### src/rtl/div_bcd_formatter_pkg.sv
// Shared types and constants for the divider BCD formatter.
// DIV_BCD_ASCII_EN adds ASCII views of both results.
package div_pkg;

    typedef enum logic [1:0] {
        IDLE,
        SHIFT,
        DONE
    } state_t;

    localparam int ITER_CNT = 8;
    localparam int BIN_W = 8;
    localparam int BCD_W = 12;
    localparam logic [7:0] ASCII_ZERO = 8'h30;

    function automatic logic [23:0] bcd_to_ascii(
        input logic [BCD_W-1:0] b
    );
        return {ASCII_ZERO + {4'h0, b[11:8]},
                ASCII_ZERO + {4'h0, b[7:4]},
                ASCII_ZERO + {4'h0, b[3:0]}};
    endfunction

endpackage

### src/rtl/div_bcd_formatter_if.sv
// Operand and result handshakes of the BCD formatter.
// DIV_BCD_ASCII_EN adds the ASCII result signals.
interface div_bcd_formatter_if;
    import div_pkg::*;

    logic             in_valid;
    logic             in_ready;
    logic [BIN_W-1:0] q;
    logic [BIN_W-1:0] r;
    logic             out_valid;
    logic             out_ready;
    logic [BCD_W-1:0] q_bcd;
    logic [BCD_W-1:0] r_bcd;
    logic             busy;
`ifdef DIV_BCD_ASCII_EN
    logic [23:0]      q_ascii;
    logic [23:0]      r_ascii;
`endif

    modport master (
`ifdef DIV_BCD_ASCII_EN
        input  q_ascii, r_ascii,
`endif
        output in_valid, q, r, out_ready,
        input  in_ready, out_valid, q_bcd, r_bcd, busy
    );

    modport slave (
`ifdef DIV_BCD_ASCII_EN
        output q_ascii, r_ascii,
`endif
        input  in_valid, q, r, out_ready,
        output in_ready, out_valid, q_bcd, r_bcd, busy
    );

endinterface

### src/rtl/div_bcd_formatter_dd_step.sv
// One combinational double-dabble step: add-3 correction, then shift.
module dd_step
    import div_pkg::*;
(
    input  logic [BCD_W-1:0] bcd_in,
    input  logic [BIN_W-1:0] bin_in,
    output logic [BCD_W-1:0] bcd_out,
    output logic [BIN_W-1:0] bin_out
);

    logic [BCD_W-1:0] adj;

    always_comb begin
        adj = bcd_in;
        for (int i = 0; i < 3; i++) begin
            if (bcd_in[4*i +: 4] >= 4'd5)
                adj[4*i +: 4] = bcd_in[4*i +: 4] + 4'd3;
        end
    end

    assign {bcd_out, bin_out} = {adj[BCD_W-2:0], bin_in, 1'b0};

endmodule

### src/rtl/div_bcd_formatter.sv
// Captures quotient/remainder and converts both to packed BCD, one bit per clock.
// DIV_BCD_ASCII_EN adds registered ASCII copies of the results.
module div_bcd_formatter
    import div_pkg::*;
(
    input  logic                 clk,
    input  logic                 rst_n,
    div_bcd_formatter_if.slave   bus
);

    state_t           state;
    state_t           nxt;
    logic [2:0]       cnt;
    logic [BIN_W-1:0] q_bin, r_bin, q_bin_n, r_bin_n;
    logic [BCD_W-1:0] q_acc, r_acc, q_acc_n, r_acc_n;
    logic [BCD_W-1:0] q_res, r_res;
    logic             last;

    dd_step u_q (
        .bcd_in (q_acc),
        .bin_in (q_bin),
        .bcd_out(q_acc_n),
        .bin_out(q_bin_n)
    );

    dd_step u_r (
        .bcd_in (r_acc),
        .bin_in (r_bin),
        .bcd_out(r_acc_n),
        .bin_out(r_bin_n)
    );

    assign last = (cnt == 3'(ITER_CNT - 1));

    always_ff @(posedge clk or negedge rst_n) begin
        if (!rst_n) state <= IDLE;
        else        state <= nxt;
    end

    always_comb begin
        nxt = state;
        unique case (state)
            IDLE:    if (bus.in_valid)  nxt = SHIFT;
            SHIFT:   if (last)          nxt = DONE;
            DONE:    if (bus.out_ready) nxt = IDLE;
            default: nxt = IDLE;
        endcase
    end

    // Results live in their own registers so they hold through the next conversion.
    always_ff @(posedge clk or negedge rst_n) begin
        if (!rst_n) begin
            cnt   <= '0;
            q_bin <= '0;
            r_bin <= '0;
            q_acc <= '0;
            r_acc <= '0;
            q_res <= '0;
            r_res <= '0;
        end else begin
            if (state == IDLE && bus.in_valid) begin
                q_bin <= bus.q;
                r_bin <= bus.r;
                q_acc <= '0;
                r_acc <= '0;
                cnt   <= '0;
            end else if (state == SHIFT) begin
                q_bin <= q_bin_n;
                r_bin <= r_bin_n;
                q_acc <= q_acc_n;
                r_acc <= r_acc_n;
                cnt   <= cnt + 3'd1;
                if (last) begin
                    q_res <= q_acc_n;
                    r_res <= r_acc_n;
                end
            end
        end
    end

`ifdef DIV_BCD_ASCII_EN
    logic [23:0] q_asc, r_asc;

    always_ff @(posedge clk or negedge rst_n) begin
        if (!rst_n) begin
            q_asc <= {3{ASCII_ZERO}};
            r_asc <= {3{ASCII_ZERO}};
        end else if (state == SHIFT && last) begin
            q_asc <= bcd_to_ascii(q_acc_n);
            r_asc <= bcd_to_ascii(r_acc_n);
        end
    end

    assign bus.q_ascii = q_asc;
    assign bus.r_ascii = r_asc;
`endif

    assign bus.in_ready  = (state == IDLE);
    assign bus.out_valid = (state == DONE);
    assign bus.busy      = (state != IDLE);
    assign bus.q_bcd     = q_res;
    assign bus.r_bcd     = r_res;

endmodule

### src/flat_wrapper.sv
// flat-port wrapper written by rule: the top's interface ports become plain ports
module div_bcd_formatter_flat import div_pkg::*;
  (clk, rst_n, bus_in_valid, bus_q, bus_r, bus_out_ready, bus_in_ready, bus_out_valid, bus_q_bcd, bus_r_bcd, bus_busy);
  div_bcd_formatter_if bus_i ();
  input  logic clk;
  input  logic rst_n;
  input wire logic [$bits(bus_i.in_valid)-1:0] bus_in_valid;
  input wire logic [$bits(bus_i.q)-1:0] bus_q;
  input wire logic [$bits(bus_i.r)-1:0] bus_r;
  input wire logic [$bits(bus_i.out_ready)-1:0] bus_out_ready;
  output wire logic [$bits(bus_i.in_ready)-1:0] bus_in_ready;
  output wire logic [$bits(bus_i.out_valid)-1:0] bus_out_valid;
  output wire logic [$bits(bus_i.q_bcd)-1:0] bus_q_bcd;
  output wire logic [$bits(bus_i.r_bcd)-1:0] bus_r_bcd;
  output wire logic [$bits(bus_i.busy)-1:0] bus_busy;
  assign bus_i.in_valid = bus_in_valid;
  assign bus_i.q = bus_q;
  assign bus_i.r = bus_r;
  assign bus_i.out_ready = bus_out_ready;
  assign bus_in_ready = bus_i.in_ready;
  assign bus_out_valid = bus_i.out_valid;
  assign bus_q_bcd = bus_i.q_bcd;
  assign bus_r_bcd = bus_i.r_bcd;
  assign bus_busy = bus_i.busy;
  div_bcd_formatter u_core (.clk(clk), .rst_n(rst_n), .bus(bus_i));
endmodule
### config.mk
export PLATFORM = ihp-sg13g2
export DESIGN_NAME = div_bcd_formatter_flat
export DESIGN_NICKNAME = d
export VERILOG_FILES = /design/src/rtl/div_bcd_formatter_pkg.sv /design/src/rtl/div_bcd_formatter_if.sv /design/src/rtl/div_bcd_formatter_dd_step.sv /design/src/rtl/div_bcd_formatter.sv /design/src/flat_wrapper.sv
export SDC_FILE = /design/constraint.sdc
export NUM_CORES = 1
export LEC_CHECK = 0
export ABC_AREA = 1
export BUFFER_PORTS_ARGS = -buffer_cell sg13g2_buf_4
export CAP_MARGIN = 25
export CELL_PAD_IN_SITES_DETAIL_PLACEMENT = 1
export CELL_PAD_IN_SITES_GLOBAL_PLACEMENT = 2
export CORE_MARGIN = 35
export CORE_UTILIZATION = 41
export CTS_CLUSTER_SIZE = 6
export DETAILED_ROUTE_END_ITERATION = 10
export PLACE_DENSITY = 0.87
export SYNTH_ARGS = -nofsm -noshare
export SYNTH_HDL_FRONTEND = slang
export SYNTH_SLANG_ARGS = --single-unit
### constraint.sdc
create_clock -name clk -period 1.3 [get_ports clk]
set_input_delay 0.065 -clock clk [delete_from_list [all_inputs] [get_ports clk]]
set_output_delay 0.065 -clock clk [all_outputs]
set_load 0.01 [all_outputs]
; ---- Yosys cells after proc, flatten, opt, wreduce, memory -nomap -nowiden
; Index checks and enable logic that the tools add are counted.
; W data, S select, Z words.
[classes]
order_cmp = 6
eq_ne = 6
n_reduce_logical = 6
add_sub_neg = 7
n_bitwise = 1
mux = 20
[op_table]
columns = cell, n
row1 = $mux W12, 4
row2 = $mux W8, 4
row3 = $ge A4 B3 Y1 const B, 6
row4 = $add A4 B2 Y4 const B, 4
row5 = $mux W4, 4
row6 = $mux W3, 4
row7 = $add A3 B2 Y3 const B, 2
row8 = $mux W2, 3
row9 = $pmux W2 S3, 1
row10 = $reduce_and A3 Y1, 2
row11 = $ne A2 B2 Y1 const B, 2
row12 = $reduce_bool A2 Y1, 2
row13 = $add A3 B1 Y3 const B, 1
row14 = $eq A3 B3 Y1 const B, 1
row15 = $eq A2 B1 Y1 const B, 1
row16 = $eq A2 B2 Y1 const B, 1
row17 = $logic_not A2 Y1, 1
row18 = $ne A2 B1 Y1 const B, 1
row19 = $logic_and A1 B1 Y1, 1
row20 = $not A1 Y1, 1
[word_totals]
elab_cells = 54
input_bits = 20
regBits = 69

; ---- Depth between registers and ports, before layout
; Gate-level depths: netlist of run 1.
[depth]
depth_word = 4
mapped_depth = 9
depth_no_buf = 9

; ---- Modules after synthesis
; Synthesis of run 1 repeated with hierarchy kept, for this count alone.
[unflattened]
cells_unflattened = 437
area_unflattened_um2 = 6588.1
[modules_own_cells]
columns = mod, instances, area_each_um2, cells_per_inst
row1 = div_bcd_formatter, 1, 5670.0, 335
row2 = dd_step, 2, 459.0, 51

; ---- Least setup slack after synthesis of run 1
; No wires, ideal clock.
[synth_path]
kind = register to register
startpoint = reg u_core.cnt[0]
endpoint = reg u_core.r_res[8] (netlist: u_core.bus.r_bcd[8])
t_arrival_ps = 745
period_less_slack_ps = 867
setup_ps = 122
required_time_ps = 1178
path_slack_ps = 433
stages_incl_launch_ff = 7
cell_sequence = dfrbpq_1 nand2_1 nor2_2 nand2_2 inv_4 buf_8 mux2_1
[synth_via]
elab_chain_len = 2
[synth_lines]
columns = item, line_no
row1 = start: declaration, div_bcd_formatter.sv:13  ; logic [2:0] cnt;
row2 = start signal: assignment, div_bcd_formatter.sv:72  ; cnt <= cnt + 3'd1;
row3 = $eq A3 B3 Y1, div_bcd_formatter.sv:33  ; assign last = (cnt == 3'(ITER_CNT - 1));
row4 = $reduce_and A3 Y1 (no line), --
row5 = end signal: assignment, div_bcd_formatter.sv:75  ; r_res <= r_acc_n;
row6 = end: declaration, div_bcd_formatter.sv:16  ; logic [BCD_W-1:0] q_res, r_res;
; Every way passes these cells.
; A chain may end at the register's enable or synchronous reset.

; ---- Worst setup path in the final report of run 1
[layout_path]
startpoint = reg u_core.state[1]
endpoint = reg u_core.q_bin[0]
[layout_via]
elab_chain_len = 3
[layout_lines]
columns = item, line_no
row1 = start: declaration, div_bcd_formatter.sv:11  ; state_t state;
row2 = start signal: assignment, div_bcd_formatter.sv:37  ; else state <= nxt;
row3 = $logic_not A2 Y1, div_bcd_formatter.sv:61  ; if (state == IDLE && bus.in_valid) begin
row4 = $logic_and A1 B1 Y1, div_bcd_formatter.sv:61
row5 = $mux W8 / $reduce_bool A2 Y1 (equally long branches), --
row6 = end signal: assignment, div_bcd_formatter.sv:62  ; q_bin <= bus.q;
row7 = end signal: assignment, div_bcd_formatter.sv:68  ; q_bin <= q_bin_n;
row8 = end: declaration, div_bcd_formatter.sv:14  ; logic [BIN_W-1:0] q_bin, r_bin, q_bin_n, r_bin_n;
; Parallel ways exist; a longest one is shown, timed or not.

==> impl_metrics.toml, run 1 <==
[power]
power.leakage_uw = 0.389
power_uw = 9000
peakVddDrop_uv = 10100
powerDensity_nw_per_um2 = 1230

[cts]
clk_latency_ns = 0.33
cts_buffer_depth = 2
cts_buffers = 17
cts.clk_slew.worst_paths_ns = 0.03
tritoncts = "done"
clockRootBuffer = "buf_4"
cts.sinks = 69
htree_levels = 4

[logic_synthesis]
synth_warnings = 1
synth_fp_nets = 362
syn_area_per_cell_um2 = 16.7
synth.distinct_cells = 21
synth_area_um2 = 5700
synthCells = 342
ys_seq_area_share_pct = 59.3
synth_area_leaders = "dfrbpq_1 (59%), nand2_1 (13%), o21ai_1 (7.2%), inv_1 (4.3%), mux2_1 (3.2%)"
yosysTopAreaCell = "dfrbpq_1"
synth_top_area_share_pct = 59.3
synth_seq_cells = 69
synthFlopType = "dfrbpq_1"

[setup_path]
cp.required_ns = 1.52
startpoint_type = "flop"
crit_path_top_delay_cell = "dlygate4sd3_1"
crit_family = "buffers and inverters"
cp_num_buf_inv = 3
criticalPathCategory = "flop to flop"
worstPathCellList = "nor2_2 > nand2_2 > inv_2 > nor2_1 > buf_2 > nand2_1 > o21ai_1 > dlygate4sd3_1"
r2r_slack_ns = 0.08
max_stage_delay_ns = 0.38
worst_setup_path_end_kind = "flop"
worstPathArrival_ns = 1.44
worstPathMaxFanout = 4

[timing]
rsz0062_at_grt = "no"
slew_headroom_pct = 90.8
drv_fanout = 1
final-hold-violation-count = 0
finalCriticalPeriod_ns = 1.22
max_slew.worst_pin.slew_ns = 0.231
setup_viol = 0
finClkSkew_ns = 0.00398
tns_ns = 0
slew_violations = 0
finalCritPeriodShare_pct = 94.0
fmax_ghz = 0.818

[outcome]
status = "finished with violations"
violations = "max-fanout violations"

[global_routing]
grt_pass1_vias = 2916
grt_first_pass_wirelength_mm = 19.4
antenna_found_initial = 0
grt-ovfl-total = 0
track_usage_pct = 4.80
grt_max_degree = 17

[layout]
areaGrowthSynthToFinish_pct = 28.0
seq_area_um2 = 3380
fin_util_pct = 54.7
design_area_um2 = 7300
nets = 471
drive_above_1_share_pct = 16.7
nFillCells = 857
final_common_cell = "nand2_1"
layout.cells.non_filler = 460
multi_input_area_um2 = 1930
mostFrequentLayoutCells = "nand2_1 (103), dfrbpq_1 (69), inv_1 (56)"
antennaDiodeCount = 0

[route]
drcViolationCount = 0
wl_per_cell_um = 26.7
vias = 2553
drt_iter0_markers = 79
wl_metal2_mm = 6.46
avgViaCountPerCell = 5.55
wl_mm = 12.3
dr.pass1.iters = 4
dr_wl_metal3_mm = 5.75
ant_nets = 0
dr_wl_metal4_um = 89

[job]
drv_cap = 0

[floorplanning]
fp.dieH_um = 188
die_w_um = 188
core_um2 = 13300
row_count = 30
initial_utilization_pct = 42.7
io_pins = 47
die-area_um2 = 35300
tap_cells = 0

[placed_design]
dp_hpwl_mm = 9.28
dpl-instance-area_um2 = 6510
dp.cells = 411
io_buffers = 46
place.gp.congestion = 0.523

[hold_path]
min_path_type = "flop to flop"
## power by group
part | internal [uW] | total (uW) | switching (uW)
clock network | 952 | 1560 | 605
logic | 1230 | 2860 | 1620
registers | 4240 | 4580 | 342
## layer usage
layer	vias to the layer above	GRT usage (%)	part of all wire [%]
Metal1	1370	-	-
Metal2	1163	11.4	53
Metal3	20	8.16	47
Metal4	0	0	0.72
Metal5	-	0	0
## what timing repair did
| action | CTS | global route |
|---|---|---|
| endpoints found under the hold margin | 21 | 0 |
| setup endpoints to repair | 0 | 7 |
| gates resized for setup | 0 | 3 |
| setup buffers | 0 | 1 |
| hold buffers | 20 | 0 |
## sequential cells by signal (all words and copies together), names as in the netlist
signal            flops
u_core.r_acc         12
u_core.q_acc         12
u_core.q_bin          8
u_core.cnt            3
u_core.bus.q_bcd     12
u_core.bus.r_bcd     12
u_core.r_bin          8
u_core.state          2
## path summary, 6_finish.rpt
path | from | endpoint | depth (start not counted)
min in group asynchronous | rst_n | u_core.r_acc[9] | 2
setup reg to reg | u_core.state[1] | u_core.q_bin[0] | 8
setup / recovery | u_core.state[1] | u_core.q_bin[0] | 8
hold / removal | u_core.q_acc[0] | u_core.q_acc[0] | 2
hold reg to reg | u_core.q_acc[0] | u_core.q_acc[0] | 2
max in group asynchronous | rst_n | u_core.bus.q_bcd[3] | 4
## cell type report
cell class,instances,area share [%]
Inverter,48,3.70
Multi-Input combinational cell,213,26.4
Clock inverter,11,0.820
Clock buffer,17,5.37
Timing Repair Buffer,102,17.4
Sequential cell,69,46.3
## stage by stage
step           hold WS [ns]  setup WS (ns)
2_1_floorplan         0.162          0.433
6_report              0.294         0.0778
4_1_cts               0.285         0.0161
3_3_place_gp          0.257          0.244
5_1_grt               0.292        0.00728
3_5_place_dp          0.255         0.0745
## kinds of logic (layout without fill, tap and decap cells)
group,after synthesis,in the layout,synth area share [%]
compound gates,66,66,10.9
mux,10,10,3.18
simple gates,127,127,17.0
buf+inv,60,178,7.00
xor+xnor,10,10,2.55
flops,69,69,59.3
## synth_stat cells, drive strengths merged, types with 2 or more instances
library cell / number
o21ai: 45
inv: 48
dfrbpq: 69
a22oi: 14
mux2: 10
nor2: 5
nor2b: 7
buf: 12
nand2b: 2
xnor2: 10
nand2: 105
a21oi: 7
nand3: 7
## worst reg2reg max path: cells and delay by family, from the launching register on
| kind | cells | stage delay [ns] |
|---|---|---|
| AOI/OAI and AO/OA | 1 | 0.05 |
| and+or+nand+nor | 4 | 0.31 |
| DFF | 1 | 0.21 |
| buffers and inverters | 3 | 0.54 |
Power figures use the tool's default switching activity.
==> run 2, diff against run 1 <==
- ABC_AREA: 1 -> unset
- CAP_MARGIN: 25 -> 5
- CORE_ASPECT_RATIO: unset -> 0.5
- PLACE_DENSITY: 0.87 -> 0.86
==> run 2 against run 1 <==
The flow still finishes with violations (max-fanout violations). Sequential share of layout area down 3.5 points. Register-to-register slack better by 0.13 ns. Utilization is 3.1 points higher. Flip-flop and latch count unchanged. Final cell count increased by 4.6%. Highest routed layer is now Metal5. Count of clock-buffer cells in the layout unchanged. Power increased by 11%. Area after synthesis rose by 6.3%. Clock power is 69% higher. Worst setup slack improved by 0.13 ns. Via count grew 9.9%.
==> impl_metrics.toml, run 2 <==
[logic_synthesis]
synth_top_cells_by_count = "dfrbpq_1 (69), nand2_1 (49), a21oi_1 (46)"
synth_area_um2 = 6060
synth.distinct_cells = 23
ys_seq_area_share_pct = 55.8
synth_fp_nets = 384
yosysTopAreaCell = "dfrbpq_1"
synth_warnings = 1
syn_area_per_cell_um2 = 16.6
synthCells = 364
synthFlopType = "dfrbpq_1"
synth_seq_cells = 69
synth_area_leaders = "dfrbpq_1 (56%), a21oi_1 (6.9%), nand2_1 (5.9%), nor2_1 (5.4%), o21ai_1 (5.2%)"
synth_most_common_cell = "dfrbpq_1"
synth_top_area_share_pct = 55.8

[route]
avgViaCountPerCell = 5.84
wl_per_cell_um = 27.4
vias = 2807
ant_nets = 0
drcViolationCount = 0
dr.pass1.iters = 4
drt_iter0_markers = 105
wl_mm = 13.2

[floorplanning]
core_um2 = 13600
tap_cells = 0
io_pins = 47
row_count = 21
die-area_um2 = 37700
die_w_um = 242
fp.dieH_um = 156
initial_utilization_pct = 44.4

[setup_path]
worstPathArrival_ns = 1.26
r2r-end = "u_core.r_acc[11]"
cp.required_ns = 1.47
worstPathCellList = "nand2b_1 > buf_1 > buf_1 > nor3_1 > o21ai_1 > nand2_1"
critPathLaunch = "u_core.state[1]"
crit_end = "u_core.r_acc[11]"
r2r_start = "u_core.state[1]"
worst_setup_path_end_kind = "flop"
startpoint_type = "flop"
criticalPathCategory = "flop to flop"
cpMostUsedCell = "buf_1"
reg2reg_depth = 6
crit_path_top_delay_cell = "dfrbpq_1"
worstPathMaxFanout = 8
max_stage_delay_ns = 0.20
r2r_slack_ns = 0.21

[power]
combPwrFrac_pct = 26.2
switchingPower_uw = 2720
p_seq_share_pct = 47.4
peakVddDrop_uv = 21300
swShare_pct = 27.2
power.leakage_uw = 0.379
clkPwrFrac_pct = 26.3
powerDensity_nw_per_um2 = 1270
p_int_uw = 7270

[global_routing]
track_usage_pct = 4.72
grt-ovfl-total = 0
grt_first_pass_wirelength_mm = 20.2
grt_max_degree = 17
grt_pass1_vias = 3095
antenna_found_initial = 0

[cts]
tritoncts = "done"
cts_buffers = 17
cts_buffer_depth = 2
cts.sinks = 69
cts.clk_slew.worst_paths_ns = 0.03
clockRootBuffer = "buf_8"
htree_levels = 4
clk_latency_ns = 0.30
postCtsSetupBuffers = 0

[layout]
nets = 492
areaGrowthSynthToFinish_pct = 30.2
final_common_cell = "dfrbpq_1"
antennaDiodeCount = 0
seq_area_um2 = 3380
nFillCells = 857
drive_above_1_share_pct = 14.8
multi_input_area_um2 = 2320
layout.cells.non_filler = 481
mostFrequentLayoutCells = "dfrbpq_1 (69), nand2_1 (49), a21oi_1 (46), buf_4 (46), nor2_1 (45)"
design_area_um2 = 7890

[timing]
drv_fanout = 1
max_slew.worst_pin.slew_ns = 0.230
rsz0062_at_grt = "no"
finalCritPeriodShare_pct = 83.8
fmax_ghz = 0.918
setup_ws_ns = 0.211
setup_viol = 0
slew_headroom_pct = 90.8
slew_violations = 0
finalCriticalPeriod_ns = 1.09
tns_ns = 0
final-hold-violation-count = 0
finClkSkew_ns = 0.00514

[placed_design]
dp.cells = 435
dpl-instance-area_um2 = 6790
io_buffers = 46
place_ws_ns = 0.217
dp_hpwl_mm = 9.85
place.gp.congestion = 0.503

[outcome]
status = "finished with violations"
violations = "max-fanout violations"

[hold_path]
min_path_type = "primary input to flop"

[job]
drv_cap = 0
==> run 2: cell count changes after synthesis, moves of 7 or more <==
cell,previous run,this run
nor2b_1,7,14
mux2_1,10,2
nor2_1,2,45
nor3_1,0,18
buf_2,2,9
a21o_1,0,8
a21oi_1,7,46
inv_1,45,14
nand2_1,104,49
o21ai_1,45,35
==> run 2: final cells by class <==
cell class,instances,share of cell area (%)
Timing Repair Buffer,108,16.5
Sequential cell,69,42.8
Clock buffer,17,9.50
Inverter,14,0.966
Clock inverter,11,0.759
Multi-Input combinational cell,262,29.4
==> run 2: kinds of logic after synthesis <==
logic type	count (synthesis)	synth area share (%)
XOR/XNOR	5	1.20
buffers and inverters	33	5.93
AO/OA/AOI/OAI	104	16.6
multiplexers	2	0.599
flip-flops	69	55.8
AND/OR/NAND/NOR	151	19.9
==> run 2: worst min path at each step <==
stage                     cells after the start          from  slack (ns)                   to
after global routing                          3  bus_in_valid        0.12      u_core.r_bin[0]
final                                         3  bus_in_valid        0.12      u_core.r_bin[0]
after floorplan                               0         rst_n        0.16  u_core.bus.q_bcd[0]
after global placement                        3      bus_r[0]        0.23      u_core.r_bin[0]
after CTS                                     3  bus_in_valid         0.1      u_core.r_bin[0]
after detailed placement                      3      bus_r[0]        0.24      u_core.r_bin[0]
==> run 2: layer usage <==
| layer | vias up | routed length (um) | GRT usage (%) |
|---|---|---|---|
| Metal1 | 1516 | - | - |
| Metal2 | 1279 | 7470 | 12.2 |
| Metal3 | 9 | 5630 | 7.24 |
| Metal4 | 3 | 76 | 0 |
| Metal5 | - | 24 | 0 |
==> run 2: critical path, delay by kind of cell (launching register included) <==
family          cells  cell delay [ns]
compound gates      1             0.08
simple gates        3             0.35
flops               1             0.20
buf+inv             2             0.34
==> run 2: through the flow <==
step           total power (uW)  utilization, %  hold slack [ns]
3_5_place_dp               7390            49.7            0.241
3_3_place_gp               7230            49.7            0.231
4_1_cts                   10100            57.8           0.0982
6_report                   9990            57.8            0.118
2_1_floorplan              6300               -            0.161
5_1_grt                   10600            57.8            0.117
==> run 2: power groups by stage <==
stage / Clock, uW / Combinational (uW) / Sequential, uW
floorplan: 0 / 1620 / 4680
global placement: 0 / 2510 / 4720
detailed placement: 0 / 2630 / 4760
CTS: 2680 / 2700 / 4750
global route: 2770 / 2960 / 4820
finish: 2630 / 2620 / 4740
==> run 2: timing repair <==
item / in CTS / in global routing
setup endpoints to repair: 0 / 0
hold endpoints to repair: 21 / 0
hold buffers: 18 / 0
resized for setup: 0 / 0
